$ cat src/rtl/ed_channel_scheduler.sv
// Round-robin scheduler sharing one energy-detection core between NUM_CH sample FIFOs,
// with a per-window watchdog that recovers the core when end-of-window never arrives.
module ed_channel_scheduler #(
  parameter int NUM_CH  = 4,
  parameter int CH_W    = 2,
  parameter int TIMEOUT = 1024,
  parameter int TO_W    = 11
) (
  input  logic              clock,
  input  logic              reset,
  input  logic              enable,
  input  logic [NUM_CH-1:0] ch_empty,
  output logic [NUM_CH-1:0] ch_pop,
  output logic              core_empty,
  input  logic              core_pop,
  output logic              core_sclr,
  input  logic              core_end,
  input  logic              core_dres,
  output logic              dec_valid,
  output logic [CH_W-1:0]   dec_ch,
  output logic              dec_result,
  output logic [NUM_CH-1:0] dec_vector,
  output logic              timeout_err,
  output logic              busy
);

  typedef enum logic [2:0] {
    S_IDLE,
    S_SELECT,
    S_CLEAR,
    S_RUN,
    S_COLLECT,
    S_ABORT
  } state_t;

  state_t              state_q, state_d;
  logic [CH_W-1:0]     grant_q, grant_d;
  logic [CH_W-1:0]     rr_ptr_q, rr_ptr_d;
  logic [TO_W-1:0]     wd_cnt_q, wd_cnt_d;
  logic [CH_W-1:0]     dec_ch_q, dec_ch_d;
  logic                dec_result_q, dec_result_d;
  logic [NUM_CH-1:0]   dec_vector_q, dec_vector_d;

  // Round-robin search split in two passes: channels at/after rr_ptr, then the wrapped ones.
  // Iterating downward lets the lowest matching index win without a priority chain.
  logic            hi_found, lo_found, sel_found;
  logic [CH_W-1:0] hi_idx, lo_idx, sel_idx;
  logic [CH_W-1:0] grant_next;

  always_comb begin
    // NOTE: every signal written here gets a default first so no path infers a latch.
    hi_found = 1'b0;
    lo_found = 1'b0;
    hi_idx   = '0;
    lo_idx   = '0;
    for (int i = NUM_CH - 1; i >= 0; i--) begin
      if (!ch_empty[i]) begin
        lo_found = 1'b1;
        lo_idx   = CH_W'(i);
        if (CH_W'(i) >= rr_ptr_q) begin
          hi_found = 1'b1;
          hi_idx   = CH_W'(i);
        end
      end
    end
    sel_found = hi_found | lo_found;
    sel_idx   = hi_found ? hi_idx : lo_idx;
  end

  // Explicit wrap so non-power-of-two channel counts stay in range.
  assign grant_next = (grant_q == CH_W'(NUM_CH - 1)) ? '0 : grant_q + 1'b1;

  always_comb begin
    state_d      = state_q;
    grant_d      = grant_q;
    rr_ptr_d     = rr_ptr_q;
    wd_cnt_d     = wd_cnt_q;
    dec_ch_d     = dec_ch_q;
    dec_result_d = dec_result_q;
    dec_vector_d = dec_vector_q;
    core_empty   = 1'b1;
    ch_pop       = '0;
    core_sclr    = 1'b0;
    dec_valid    = 1'b0;
    timeout_err  = 1'b0;

    case (state_q)
      S_IDLE: begin
        if (enable && (~ch_empty != '0)) state_d = S_SELECT;
      end
      S_SELECT: begin
        if (sel_found) begin
          grant_d = sel_idx;
          state_d = S_CLEAR;
        end else begin
          state_d = S_IDLE;
        end
      end
      S_CLEAR: begin
        core_sclr = 1'b1;
        wd_cnt_d  = '0;
        state_d   = S_RUN;
      end
      S_RUN: begin
        core_empty      = ch_empty[grant_q];
        ch_pop[grant_q] = core_pop & ~ch_empty[grant_q];
        wd_cnt_d        = wd_cnt_q + 1'b1;
        if (core_end) begin
          // Decision is captured in the end cycle so it is presented with dec_valid.
          state_d               = S_COLLECT;
          dec_ch_d              = grant_q;
          dec_result_d          = core_dres;
          dec_vector_d[grant_q] = core_dres;
        end else if (wd_cnt_q == TO_W'(TIMEOUT - 1)) begin
          state_d = S_ABORT;
        end
      end
      S_COLLECT: begin
        dec_valid = 1'b1;
        rr_ptr_d  = grant_next;
        state_d   = S_IDLE;
      end
      S_ABORT: begin
        timeout_err = 1'b1;
        core_sclr   = 1'b1;
        rr_ptr_d    = grant_next;
        state_d     = S_IDLE;
      end
      default: state_d = S_IDLE;
    endcase
  end

  always_ff @(posedge clock or posedge reset) begin
    if (reset) begin
      state_q      <= S_IDLE;
      grant_q      <= '0;
      rr_ptr_q     <= '0;
      wd_cnt_q     <= '0;
      dec_ch_q     <= '0;
      dec_result_q <= 1'b0;
      dec_vector_q <= '0;
    end else begin
      // NOTE: non-blocking assignments so every flop samples pre-edge values.
      state_q      <= state_d;
      grant_q      <= grant_d;
      rr_ptr_q     <= rr_ptr_d;
      wd_cnt_q     <= wd_cnt_d;
      dec_ch_q     <= dec_ch_d;
      dec_result_q <= dec_result_d;
      dec_vector_q <= dec_vector_d;
    end
  end

  assign dec_ch     = dec_ch_q;
  assign dec_result = dec_result_q;
  assign dec_vector = dec_vector_q;
  assign busy       = (state_q != S_IDLE);

endmodule

$ cat config.mk
export PLATFORM = asap7
export DESIGN_NAME = ed_channel_scheduler
export DESIGN_NICKNAME = d
export VERILOG_FILES = /design/src/rtl/ed_channel_scheduler.sv
export SDC_FILE = /design/constraint.sdc
export NUM_CORES = 1
export LEC_CHECK = 0
export ABC_CLOCK_PERIOD_IN_PS = 322
export CAP_MARGIN = 40
export CELL_PAD_IN_SITES_DETAIL_PLACEMENT = 1
export CELL_PAD_IN_SITES_GLOBAL_PLACEMENT = 2
export CORE_UTILIZATION = 45
export CORNER = BC
export CTS_BUF_LIST = BUFx8_ASAP7_75t_R
export CTS_CLUSTER_DIAMETER = 25
export DETAILED_ROUTE_END_ITERATION = 8
export DONT_BUFFER_PORTS = 1
export PLACE_DENSITY = 0.88
export SLEW_MARGIN = 15
export SYNTH_ARGS = -nofsm -noshare
export SYNTH_HDL_FRONTEND = slang
export SYNTH_SLANG_ARGS = --single-unit
$ cat constraint.sdc
# times in ps, capacitances in fF
create_clock -name clock -period 322 [get_ports clock]
set_input_delay 32.2 -clock clock [delete_from_list [all_inputs] [get_ports clock]]
set_output_delay 32.2 -clock clock [all_outputs]
set_load 2 [all_outputs]
$ cat asap7_excerpts/config.mk
# Some lines of asap7/config.mk
# A value set with ?= is a default, which the design's own settings replace.
export DONT_USE_CELLS          = *x1p*_ASAP7* *xp*_ASAP7*
export DONT_USE_CELLS          += SDF* ICG*
export PLACE_DENSITY ?= 0.60
export MIN_ROUTING_LAYER       ?= M2
export MIN_CLK_ROUTING_LAYER   ?= M4
export MAX_ROUTING_LAYER       ?= M7
$ cat asap7_excerpts/tech.lef
# Some lines of asap7/lef/asap7_tech_1x_201209.lef
LAYER M2
  TYPE ROUTING ;
  DIRECTION HORIZONTAL ;
  WIDTH 0.018 ;
  PITCH 0.045 0.036 ;
END M2
LAYER M3
  TYPE ROUTING ;
  DIRECTION VERTICAL ;
  PITCH 0.036 ;
  WIDTH 0.018 ;
END M3
LAYER M4
  TYPE ROUTING ;
  DIRECTION HORIZONTAL ;
  PITCH 0.048 ;
  WIDTH 0.024 ;
END M4
LAYER M5
  TYPE ROUTING ;
  DIRECTION VERTICAL ;
  PITCH 0.048 ;
  WIDTH 0.024 ;
END M5
LAYER M6
  TYPE ROUTING ;
  DIRECTION HORIZONTAL ;
  PITCH 0.064 ;
  WIDTH 0.032 ;
END M6
LAYER M7
  TYPE ROUTING ;
  DIRECTION VERTICAL ;
  PITCH 0.064 ;
  WIDTH 0.032 ;
  TYPE ROUTING ;
  DIRECTION VERTICAL ;
END M7
# Some lines of asap7/lef/asap7sc7p5t_28_R_1x_220121a.lef
SITE asap7sc7p5t
  CLASS CORE ;
  SIZE 0.054 BY 0.270 ;
END asap7sc7p5t
$ cat asap7_excerpts/setRC.tcl
# Some lines of asap7/setRC.tcl
# Resistance in kohm and capacitance in fF, per um of wire. Final timing uses extracted values instead.
set_layer_rc -layer M2 -resistance 4.62311E-02 -capacitance 1.84542E-01
set_layer_rc -layer M3 -resistance 3.63251E-02 -capacitance 1.53955E-01
set_layer_rc -layer M4 -resistance 2.03083E-02 -capacitance 1.89434E-01
set_layer_rc -layer M5 -resistance 1.93005E-02 -capacitance 1.71593E-01
set_layer_rc -layer M6 -resistance 1.18619E-02 -capacitance 1.76146E-01
set_layer_rc -layer M7 -resistance 1.25311E-02 -capacitance 1.47030E-01
set_wire_rc -signal -resistance 3.23151E-02 -capacitance 1.73323E-01
set_wire_rc -clock -resistance 5.13971E-02 -capacitance 1.44549E-01
$ cat asap7_excerpts/cells.lib
/* Excerpt of the cell library that the flow read, with its values unchanged. Cells: for some kinds
   of gate, the type with the most total area after synthesis of the first run. It also covers part
   of the worst setup path after synthesis of the first run. Delay tables are given for some arcs of
   that path. All files have the units and conditions of the first. Everything else is left out. */
/* asap7/lib/NLDM/asap7sc7p5t_AO_RVT_FF_nldm_211120.lib.gz */
library (asap7sc7p5t_AO_RVT_FF_nldm_211120) {
  delay_model : table_lookup;
  capacitive_load_unit (1,ff);
  leakage_power_unit : "1pW";
  time_unit : "1ps";
  voltage_unit : "1V";
  nom_temperature : 0;
  nom_voltage : 0.77;
  operating_conditions (PVT_0P77V_0C) {
    process : 1;
    temperature : 0;
    voltage : 0.77;
  }
  cell (AO21x1_ASAP7_75t_R) {
    area : 0.08748;
    leakage_power () {
      value : 82.0151;
    }
    pin (Y) {
      direction : output;
      function : "(A1 * A2) + (B)";
    }
    pin (A1) {
      direction : input;
      capacitance : 0.620008;
      rise_capacitance : 0.620008;
      fall_capacitance : 0.611597;
    }
    pin (A2) {
      direction : input;
      capacitance : 0.634173;
      rise_capacitance : 0.634173;
      fall_capacitance : 0.634001;
    }
    pin (B) {
      direction : input;
      capacitance : 0.634463;
      rise_capacitance : 0.626818;
      fall_capacitance : 0.634463;
    }
  }
}
/* asap7/lib/NLDM/asap7sc7p5t_INVBUF_RVT_FF_nldm_220122.lib.gz */
library (asap7sc7p5t_INVBUF_RVT_FF_nldm_211120) {
  lu_table_template (delay_template_7x7_x1) {
    variable_1 : input_net_transition;
    variable_2 : total_output_net_capacitance;
  }
  cell (BUFx2_ASAP7_75t_R) {
    area : 0.0729;
    pin (Y) {
      direction : output;
      function : "A";
      timing () {
        related_pin : "A";
        timing_sense : positive_unate;
        timing_type : combinational;
        cell_rise (delay_template_7x7_x1) {
          index_1 ("5, 10, 20, 40, 80, 160, 320");
          index_2 ("1.44, 2.88, 5.76, 11.52, 23.04, 46.08, 92.16");
          values ( \
            "12.833, 15.1458, 19.2469, 27.0069, 42.2618, 72.6543, 133.354", \
            "14.375, 16.6819, 20.7855, 28.5441, 43.7948, 74.1835, 134.892", \
            "17.1077, 19.4002, 23.4934, 31.2509, 46.5124, 76.8973, 137.61", \
            "20.8177, 23.184, 27.2907, 35.1222, 50.3904, 80.7705, 141.482", \
            "25.6039, 28.1015, 32.3042, 40.0777, 55.4388, 85.8452, 146.558", \
            "31.6728, 34.398, 38.8072, 46.5747, 61.8341, 92.0182, 152.527", \
            "38.4882, 41.6179, 46.4592, 54.3858, 69.8277, 100.137, 160.306" \
          );
        }
      }
    }
    pin (A) {
      direction : input;
      capacitance : 0.577042;
      rise_capacitance : 0.577042;
      fall_capacitance : 0.576706;
    }
  }
  cell (INVx1_ASAP7_75t_R) {
    area : 0.04374;
    leakage_power () {
      value : 32.6162;
    }
    pin (Y) {
      direction : output;
      function : "!A";
    }
    pin (A) {
      direction : input;
      capacitance : 0.683716;
      rise_capacitance : 0.683678;
      fall_capacitance : 0.683716;
    }
  }
}
/* asap7/lib/NLDM/asap7sc7p5t_OA_RVT_FF_nldm_211120.lib.gz */
library (asap7sc7p5t_OA_RVT_FF_nldm_211120) {
  cell (OA21x2_ASAP7_75t_R) {
    area : 0.10206;
    leakage_power () {
      value : 118.393;
    }
    pin (Y) {
      direction : output;
      function : "(A1 * B) + (A2 * B)";
    }
    pin (A1) {
      direction : input;
      capacitance : 0.618357;
      rise_capacitance : 0.61012;
      fall_capacitance : 0.618357;
    }
    pin (A2) {
      direction : input;
      capacitance : 0.64849;
      rise_capacitance : 0.64849;
      fall_capacitance : 0.648421;
    }
    pin (B) {
      direction : input;
      capacitance : 0.636321;
      rise_capacitance : 0.636321;
      fall_capacitance : 0.629252;
    }
  }
}
/* asap7/lib/NLDM/asap7sc7p5t_SIMPLE_RVT_FF_nldm_211120.lib.gz */
library (asap7sc7p5t_SIMPLE_RVT_FF_nldm_250407) {
  lu_table_template (delay_template_7x7) {
    variable_1 : input_net_transition;
    variable_2 : total_output_net_capacitance;
  }
  cell (AND4x1_ASAP7_75t_R) {
    area : 0.10206;
    cell_leakage_power : 60.849;
    leakage_power () {
      value : 60.849;
    }
    pin (Y) {
      direction : output;
      function : "(A * B * C * D)";
      timing () {
        related_pin : "A";
        timing_sense : positive_unate;
        timing_type : combinational;
        cell_rise (delay_template_7x7) {
          index_1 ("5, 10, 20, 40, 80, 160, 320");
          index_2 ("0.72, 1.44, 2.88, 5.76, 11.52, 23.04, 46.08");
          values ( \
            "19.0343, 21.9196, 26.763, 35.1599, 50.6907, 81.0058, 141.408", \
            "20.1919, 23.0759, 27.9072, 36.3079, 51.8426, 82.1656, 142.56", \
            "22.7831, 25.654, 30.4707, 38.8797, 54.4157, 84.7502, 145.151", \
            "26.5672, 29.4923, 34.4487, 42.9974, 58.6001, 88.9564, 149.341", \
            "32.1184, 34.9977, 39.8546, 48.3928, 64.3509, 94.8272, 155.25", \
            "40.0788, 43.1041, 48.04, 56.4887, 72.2056, 102.867, 163.706", \
            "51.695, 55.0358, 60.1976, 68.893, 84.6204, 115.229, 175.99" \
          );
        }
      }
    }
    pin (A) {
      direction : input;
      capacitance : 0.65759;
      rise_capacitance : 0.656388;
      fall_capacitance : 0.65759;
    }
    pin (B) {
      direction : input;
      capacitance : 0.613859;
      rise_capacitance : 0.613859;
      fall_capacitance : 0.603316;
    }
    pin (C) {
      direction : input;
      capacitance : 0.612111;
      rise_capacitance : 0.612111;
      fall_capacitance : 0.600632;
    }
    pin (D) {
      direction : input;
      capacitance : 0.630056;
      rise_capacitance : 0.630056;
      fall_capacitance : 0.617848;
    }
  }
}
/* asap7/lib/NLDM/asap7sc7p5t_SEQ_RVT_FF_nldm_220123.lib */
library (asap7sc7p5t_SEQ_RVT_FF_nldm_220123) {
  cell (DFFASRHQNx1_ASAP7_75t_R) {
    area : 0.37908;
    leakage_power () {
      value : 190.671;
    }
    pin (QN) {
      direction : output;
      function : "IQN";
    }
    pin (CLK) {
      direction : input;
      capacitance : 0.503152;
      rise_capacitance : 0.503152;
      fall_capacitance : 0.502958;
    }
    pin (D) {
      direction : input;
      capacitance : 0.623429;
      rise_capacitance : 0.623429;
      fall_capacitance : 0.620511;
    }
    pin (RESETN) {
      direction : input;
      capacitance : 0.802909;
      rise_capacitance : 0.802909;
      fall_capacitance : 0.800303;
    }
    pin (SETN) {
      direction : input;
      capacitance : 1.16446;
      rise_capacitance : 1.16211;
      fall_capacitance : 1.16446;
    }
    ff (IQN,IQNN) {
      clear : "!SETN";
      clocked_on : "CLK";
      next_state : "!D";
      preset : "!RESETN";
    }
  }
}
* Yosys cells after proc, flatten, opt, wreduce, memory -nomap -nowiden *
Cells that the tools add are included.

word-level totals
  register bits after elaboration = 25
  word-level logic and storage cells = 77
  output and inout bits = 16

cells by class
  order comparisons = 5
  reductions and logical operators = 11
  mux-type cells = 38
  bitwise gates (word level) = 5
  equal/unequal tests = 9
  $add $sub $neg = 2

operator list
  operator               count
  $mux 2                 13
  $pmux 11 s2            1
  $mux 1                 16
  $pmux 3 s4             1
  $add 11x1->11 const B  1
  $eq 11x10->1 const B   1
  $mux 3                 3
  $eq 3x2->1 const B     2
  $eq 3x3->1 const B     2
  $reduce_and 2->1       3
  $and 4x4->4            1
  $bwmux 4               1
  $ge 1x2->1 const A     2
  $mux 4                 1
  $not 4->4              1
  $reduce_bool 4->1      1
  $reduce_or 2->1        2
  $eq 3x1->1 const B     1
  $logic_not 3->1        1
  $lt 2x3->1 const B     1
  $ne 3x3->1 const B     1
  $reduce_bool 3->1      1
  $add 2x1->2 const B    1
  $bmux 1 s2             1
  other kinds (10)       11

* Logic depth before layout (Yosys ltp) *
Gate-level depths: netlist of the first run.

  word-level depth = 10
  depth in mapped cells = 5
  depth with buffers taken out = 4

* Worst setup path before layout of the first run *
OpenSTA, ideal clock, no wires.

  path type = flip-flop to output port
  from = reg state_q[0]
  to = out ch_pop[0]
  data arrival time = 161.0 ps
  cell stages (with the launch flop) = 6
  setup slack = 128.8 ps
  path buffers = 1
  cells stage by stage = DFFASRHQNx1 INVx2 AND3x1 BUFx2 AND4x1 AND4x1

on the way
  word-level cells in the longest chain between the ends = 2

ends and longest elaborated chain
  item                    line  source
  start, declared         36    state_t state_q, state_d;
  start signal, assigned  144   state_q <= state_d;
  $eq 3x2->1              87    case (state_q)
  $mux 4                  87
  end, declared           13    output logic [NUM_CH-1:0] ch_pop,

Every way passes these cells.

* Worst setup path in the final report of the first run *
  from = reg state_q[0]
  to = out ch_pop[1]

Same word-level chain as after synthesis.

* Cells and area after synthesis of the first run, for the excerpt's cell types *
cells by type
  cell                           count  area (um^2)
  DFFASRHQNx1                    25     9.477
  OA21x2                         13     1.327
  INVx1                          27     1.181
  AND4x1                         10     1.021
  AO21x1                         10     0.875
  BUFx2                          7      0.510
  types not in the excerpt (22)  77     7.932
  all cells                      169    22.322

* Cell delays on the worst setup path before layout of the first run *
OpenSTA, ideal clock, no wires.

launch
  path type = flip-flop to output port
  launch clock arrival = 0.0 ps

arcs
  cell         pins       edge in and out  input slew (ps)  fanout  load capacitance (fF)  arc delay (ps)  output arrival (ps)
  DFFASRHQNx1  CLK to QN  rise to fall     0.0              3       2.51                   43.6            43.6
  INVx2        A to Y     fall to rise     24.8             8       5.13                   16.0            59.6
  AND3x1       B to Y     rise to rise     20.5             1       0.58                   19.1            78.8
  BUFx2        A to Y     rise to rise     8.9              10      6.82                   21.9            100.6
  AND4x1       A to Y     rise to rise     23.1             5       3.22                   32.1            132.7
  AND4x1       D to Y     rise to rise     25.0             1       2.00                   28.3            161.0

at the end point
  data arrival time = 161.0 ps
  data required time = 289.8 ps
  setup slack = 128.8 ps

==> impl_metrics.ini, run 1 <==
[run_status]
status = finished clean

[timing]
clock_skew_ps = 1.766
rsz0062_at_grt = false
hold_slack_ps = 1.160
setup_ws_ps = 37.60
drv_slew = 0
tightestPinTransition_ps = 154.4
slew_headroom_pct = 51.75
hold_viol = 0
fmax_mhz = 3516
setup_tns_ps = 0
fin_crit_sh_pct = 88.32
setup_viol = 0
finalCriticalPeriod_ps = 284.4

[layout]
final_cell_mix = 27 x INVx1, 25 x DFFASRHQNx1, 25 x TIEHIx1, 13 x OA21x2
diodes = 0
design_area_um2 = 25.00
drive_gt1_share_pct = 16.75
nets = 202
area_growth_syn_to_layout_pct = 12.02
final_common_cell = INVx1
fill_cells = 343

[clocking]
clk_path_buf_depth = 2
cts_hold_buf = 1
clkSinkCount = 25
path_clk_slew_ps = 14
cts_tree = done
cts_buffers = 3
insertion_delay_ps = 36
root_buffer = BUFx8
post-cts-setup-buffer-count = 0
cts_resized = 0
cts-htree-levels = 1

[drt]
post-route-drc-count = 0
wl_per_cell_um = 1.900
vias_per_cell = 6.859
dr_wl_m3_um = 227
m2Wirelength_um = 181
wirelength_um = 458
ant_nets = 0
firstDrtPassIters = 2
drt_iter0_drc = 39
dr_total_vias = 1653
wl_m4_um = 38

[global_route]
grt_max_degree = 26
grt_pass1_wl_um = 739
grt_util_all_layers_pct = 7.200
overflow = 0
grt_pass1_vias = 1564

[die]
dieArea_um2 = 81.78
io_pins = 26
start_util_pct = 47.47
rows = 25
chipWidth_um = 9.043
core-area_um2 = 47.02
die_y_um = 9.043

[synth]
synth_area_um2 = 22.32
synth_xor_xnor_area_share_pct = 0
ys_seq_area_share_pct = 42.46
synth_cell_types = 28
synth_seq_cells = 25
yosys.area_share.adder_pct = 0
synth_comb_area_leader = simple AND/OR/NAND/NOR gates
yosys_warnings = 1
syn_inst = 169
syn_area_per_cell_um2 = 0.1321
synth_compound_area_share_pct = 22.01
synthSimpleGateAreaFrac_pct = 27.24

[place]
io_buffer_count = 0
gp_congestion = 0.5232
postPlaceCellArea_um2 = 24.32
dp_hpwl_um = 347.6
post-place-ws_ps = 79.10

[pwr]
power_density_mw_per_mm2 = 22920
ir_drop_mv = 4.095
leakagePower_nw = 10.84
finalPower_w = 0.0005732

[run]
drv_cap = 0

[worst_setup_path]
setup.worst_path.end_class = primary output
worstSetupPathType = flip-flop to primary output
worstSetupStartpointType = flip-flop
crit_fanout = 12
worstPathRequired_ps = 290
rr_worst_depth = 4
worst-endpoint-arrival_ps = 252

[hold_path]
worst_hold_path.num_cells = 2
holdCritPathClass = input port to flip-flop
## worst max-delay path, stage by stage (launching register included)
cell and delay (ps):
DFFASRHQNx1 74, INVx2 28, AND3x1 43, AND4x1 39, AND4x1 29
## state kept, by name, summed over array words and instances, names as in the netlist
register	flops
dec_ch	2
dec_result	1
dec_vector	4
grant_q	2
rr_ptr_q	2
state_q	3
wd_cnt_q	11
## final cells by class
cell class | instances | area, µm² | area share (%)
clock buffer | 3 | 0.5249 | 2.099
clock inverter | 1 | 0.08748 | 0.3499
inverter | 29 | 1.298 | 5.190
multi-input combinational | 107 | 10.99 | 43.96
sequential | 25 | 9.477 | 37.90
tap | 50 | 1.458 | 5.831
tie | 25 | 1.094 | 4.373
timing repair buffer | 1 | 0.07290 | 0.2915
## where the power goes
part / switching [W] / internal [W]
logic: 0.000149 / 0.000111
registers: 0.0000682 / 0.000161
clock network: 0.0000398 / 0.0000444
## final timing paths
check	startpoint	end	slack [ps]
max in group asynchronous	reset	state_q[0]	278
min in group asynchronous	reset	wd_cnt_q[7]	23
hold reg to reg	wd_cnt_q[7]	wd_cnt_q[7]	43
hold / removal	ch_empty[2]	grant_q[0]	1
setup reg to reg	state_q[0]	wd_cnt_q[5]	119
setup / recovery	state_q[0]	ch_pop[1]	38
## routing by layer
metal	track usage (%)	part of all wire, %	up-vias
M6	0	0	0
M1	-	-	615
M5	1.636	2.2	0
M7	0	0	-
M3	14.57	50	81
M2	16.88	40	940
M4	1.875	8.3	17
## synth_stat cells, drive strengths merged
cell type   n  area [µm²]
AOI221      1      0.2041
OAI22       2      0.2916
INV        29       1.298
OR4         8      0.8165
AO21       10      0.8748
NOR3        1      0.1604
AND3        9      0.7873
DFFASRHQN  25       9.477
AOI211      1      0.1750
AO221       1      0.1458
OAI21       3      0.3499
AND4       10       1.021
BUF         7      0.5103
NAND3       1      0.1604
AOI21       6      0.6998
AOI22       1      0.1458
OR2         2      0.1750
AND5        1      0.1166
NAND2       8      0.6998
OA21       13       1.327
NOR2        9      0.7873
TIEHI       1     0.04374
OR3         7      0.6269
AND2        3      0.2624
OA211       6      0.6998
OR5         4      0.4666
## through the flow
step                util, %  std cells
floorplan                 -        193
global route          53.18        241
finish                53.18        241
global placement      51.72        236
CTS                   53.18        241
detailed placement    51.72        236
## logic make-up (layout without fill, tap and decap cells)
| kind of cell | count (synthesis) | after routing |
|---|---|---|
| buffers and inverters | 36 | 34 |
| other | 1 | 25 |
| AOI/OAI and AO/OA | 44 | 44 |
| and+or+nand+nor | 63 | 63 |
| DFF | 25 | 25 |
No activity file was read; power rests on OpenSTA's default activity.
==> run 2: changes to the inputs <==
==> constraint.sdc (replaced) <==
# times in ps, capacitances in fF
create_clock -name clock -period 322 [get_ports clock]
set_input_delay 64.4 -clock clock [delete_from_list [all_inputs] [get_ports clock]]
set_output_delay 64.4 -clock clock [all_outputs]
set_load 2 [all_outputs]
==> run 2 against run 1 <==
Against the previous run:
- utilization rose by 0.22 points
- hold slack improved by 31 ps
- highest routed layer unchanged
- global-route usage fell by 0.084 points
- cell area rose by 0.41%
- cell count rose by 0.41%
- via count fell by 3.5%
- first-iteration DRC count fell by 23%
- largest cell class unchanged
- critical endpoint unchanged
==> impl_metrics.ini, run 2 (synthesis gave the netlist of run 1 again) <==
[drt]
dr_total_vias = 1595
ant_nets = 0
drt_iter0_drc = 30
wl_per_cell_um = 1.864
firstDrtPassIters = 3
vias_per_cell = 6.591
wirelength_um = 451
post-route-drc-count = 0

[timing]
setup_viol = 0
hold_viol = 0
fmax_mhz = 3546
drv_slew = 0
slew_headroom_pct = 52.50
clock_skew_ps = 1.696
fin_crit_sh_pct = 87.57
tightestPinTransition_ps = 152.0
finalCriticalPeriod_ps = 282.0
setup_tns_ps = 0
setup_ws_ps = 40.02
rsz0062_at_grt = false

[global_route]
grt_max_degree = 26
grt_pass1_vias = 1564
grt_util_all_layers_pct = 7.116
overflow = 0
grt_pass1_wl_um = 729

[layout]
diodes = 0
fin_cells = 242
final_cell_mix = 27 x INVx1, 25 x DFFASRHQNx1, 25 x TIEHIx1, 13 x OA21x2
regMostFlops = wd_cnt_q
largest_register_ff_count = 11
final_common_cell = INVx1
drive_gt1_share_pct = 17.19
fill_cells = 355
nets = 203
area_growth_syn_to_layout_pct = 12.48

[die]
dieArea_um2 = 81.78
io_pins = 26
chipWidth_um = 9.043
die_y_um = 9.043
rows = 25
start_util_pct = 47.47
core-area_um2 = 47.02

[clocking]
cts_buffers = 3
path_clk_slew_ps = 14
clkSinkCount = 25
root_buffer = BUFx8
cts_hold_buf = 0
insertion_delay_ps = 35
post-cts-setup-buffer-count = 0
cts-htree-levels = 1
clk_path_buf_depth = 2
cts_tree = done
cts_resized = 0

[worst_setup_path]
critPathMaxStageDelay_ps = 71
worstPathRequired_ps = 258
crit_fanout = 13
cpMaxStageDelayCell = DFFASRHQNx1
crit_chain = INVx1 -> OR3x1 -> AND4x1 -> AND4x1
worstSetupStartpointType = flip-flop
crit_top_cell = AND4x1
worst-endpoint-arrival_ps = 218
worstSetupPathType = flip-flop to primary output
setup.worst_path.end_class = primary output

[place]
gp_congestion = 0.5190
post-place-ws_ps = 80.14
dp_hpwl_um = 349.2
io_buffer_count = 0
place_inst = 238

[pwr]
power_density_mw_per_mm2 = 23090
leakagePower_nw = 10.94
finalPower_w = 0.0005797
ir_drop_mv = 3.955

[hold_path]
holdCritPathClass = input port to flip-flop

[run_status]
status = finished clean

[run]
drv_cap = 0
-- run 2: metal layers --
metal  global-route usage (%)  wire length (µm)  up-vias
M7                          0                 0        -
M6                          0                 0        0
M5                      2.181                15        0
M4                      2.031                34       19
M3                      14.37               221       72
M2                      16.06               180      887
M1                          -                 -      617
-- run 2: path summary, 6_finish.rpt --
| check | startpoint | endpoint | slack [ps] | depth (start not counted) |
|---|---|---|---|---|
| worst max-delay path | grant_q[0] | ch_pop[1] | 40 | 4 |
| worst min-delay path | core_dres | dec_result | 32 | 1 |
| worst max register to register | state_q[2] | dec_vector[2] | 120 | 4 |
| worst min register to register | wd_cnt_q[7] | wd_cnt_q[7] | 42 | 1 |
| max in group asynchronous | reset | rr_ptr_q[0] | 246 | 1 |
| min in group asynchronous | reset | wd_cnt_q[6] | 56 | 1 |
-- run 2: worst max-delay path, delay by kind of cell, from the launching register on --
kind                   cells  cell delay (ps)
flip-flops                 1               71
AND/OR/NAND/NOR            3               77
buffers and inverters      1               33
-- run 2: report_power, final --
part	leakage, nW	switching [W]	internal [W]
logic	7.64	0.000167	0.000116
registers	2.78	0.0000520	0.000161
clock network	0.522	0.0000396	0.0000444
-- run 2: area by class of cell --
class                      count  area [µm²]  area share (%)
clock buffer                   3      0.5249           2.091
inverter                      29       1.298           5.168
multi-input combinational    107       10.99           43.79
clock inverter                 1     0.08748          0.3484
tie                           25       1.094           4.355
timing repair buffer           2      0.1750          0.6969
sequential                    25       9.477           37.75
tap                           50       1.458           5.807
-- run 2: through the flow --
step,hold WS (ps),area [µm²],utilization [%]
after floorplan,39.88,23.37,-
after global placement,41.89,24.49,52.09
after detailed placement,42.95,24.49,52.09
after CTS,31.50,25.11,53.40
after global routing,30.50,25.11,53.40
final,32.30,25.11,53.40
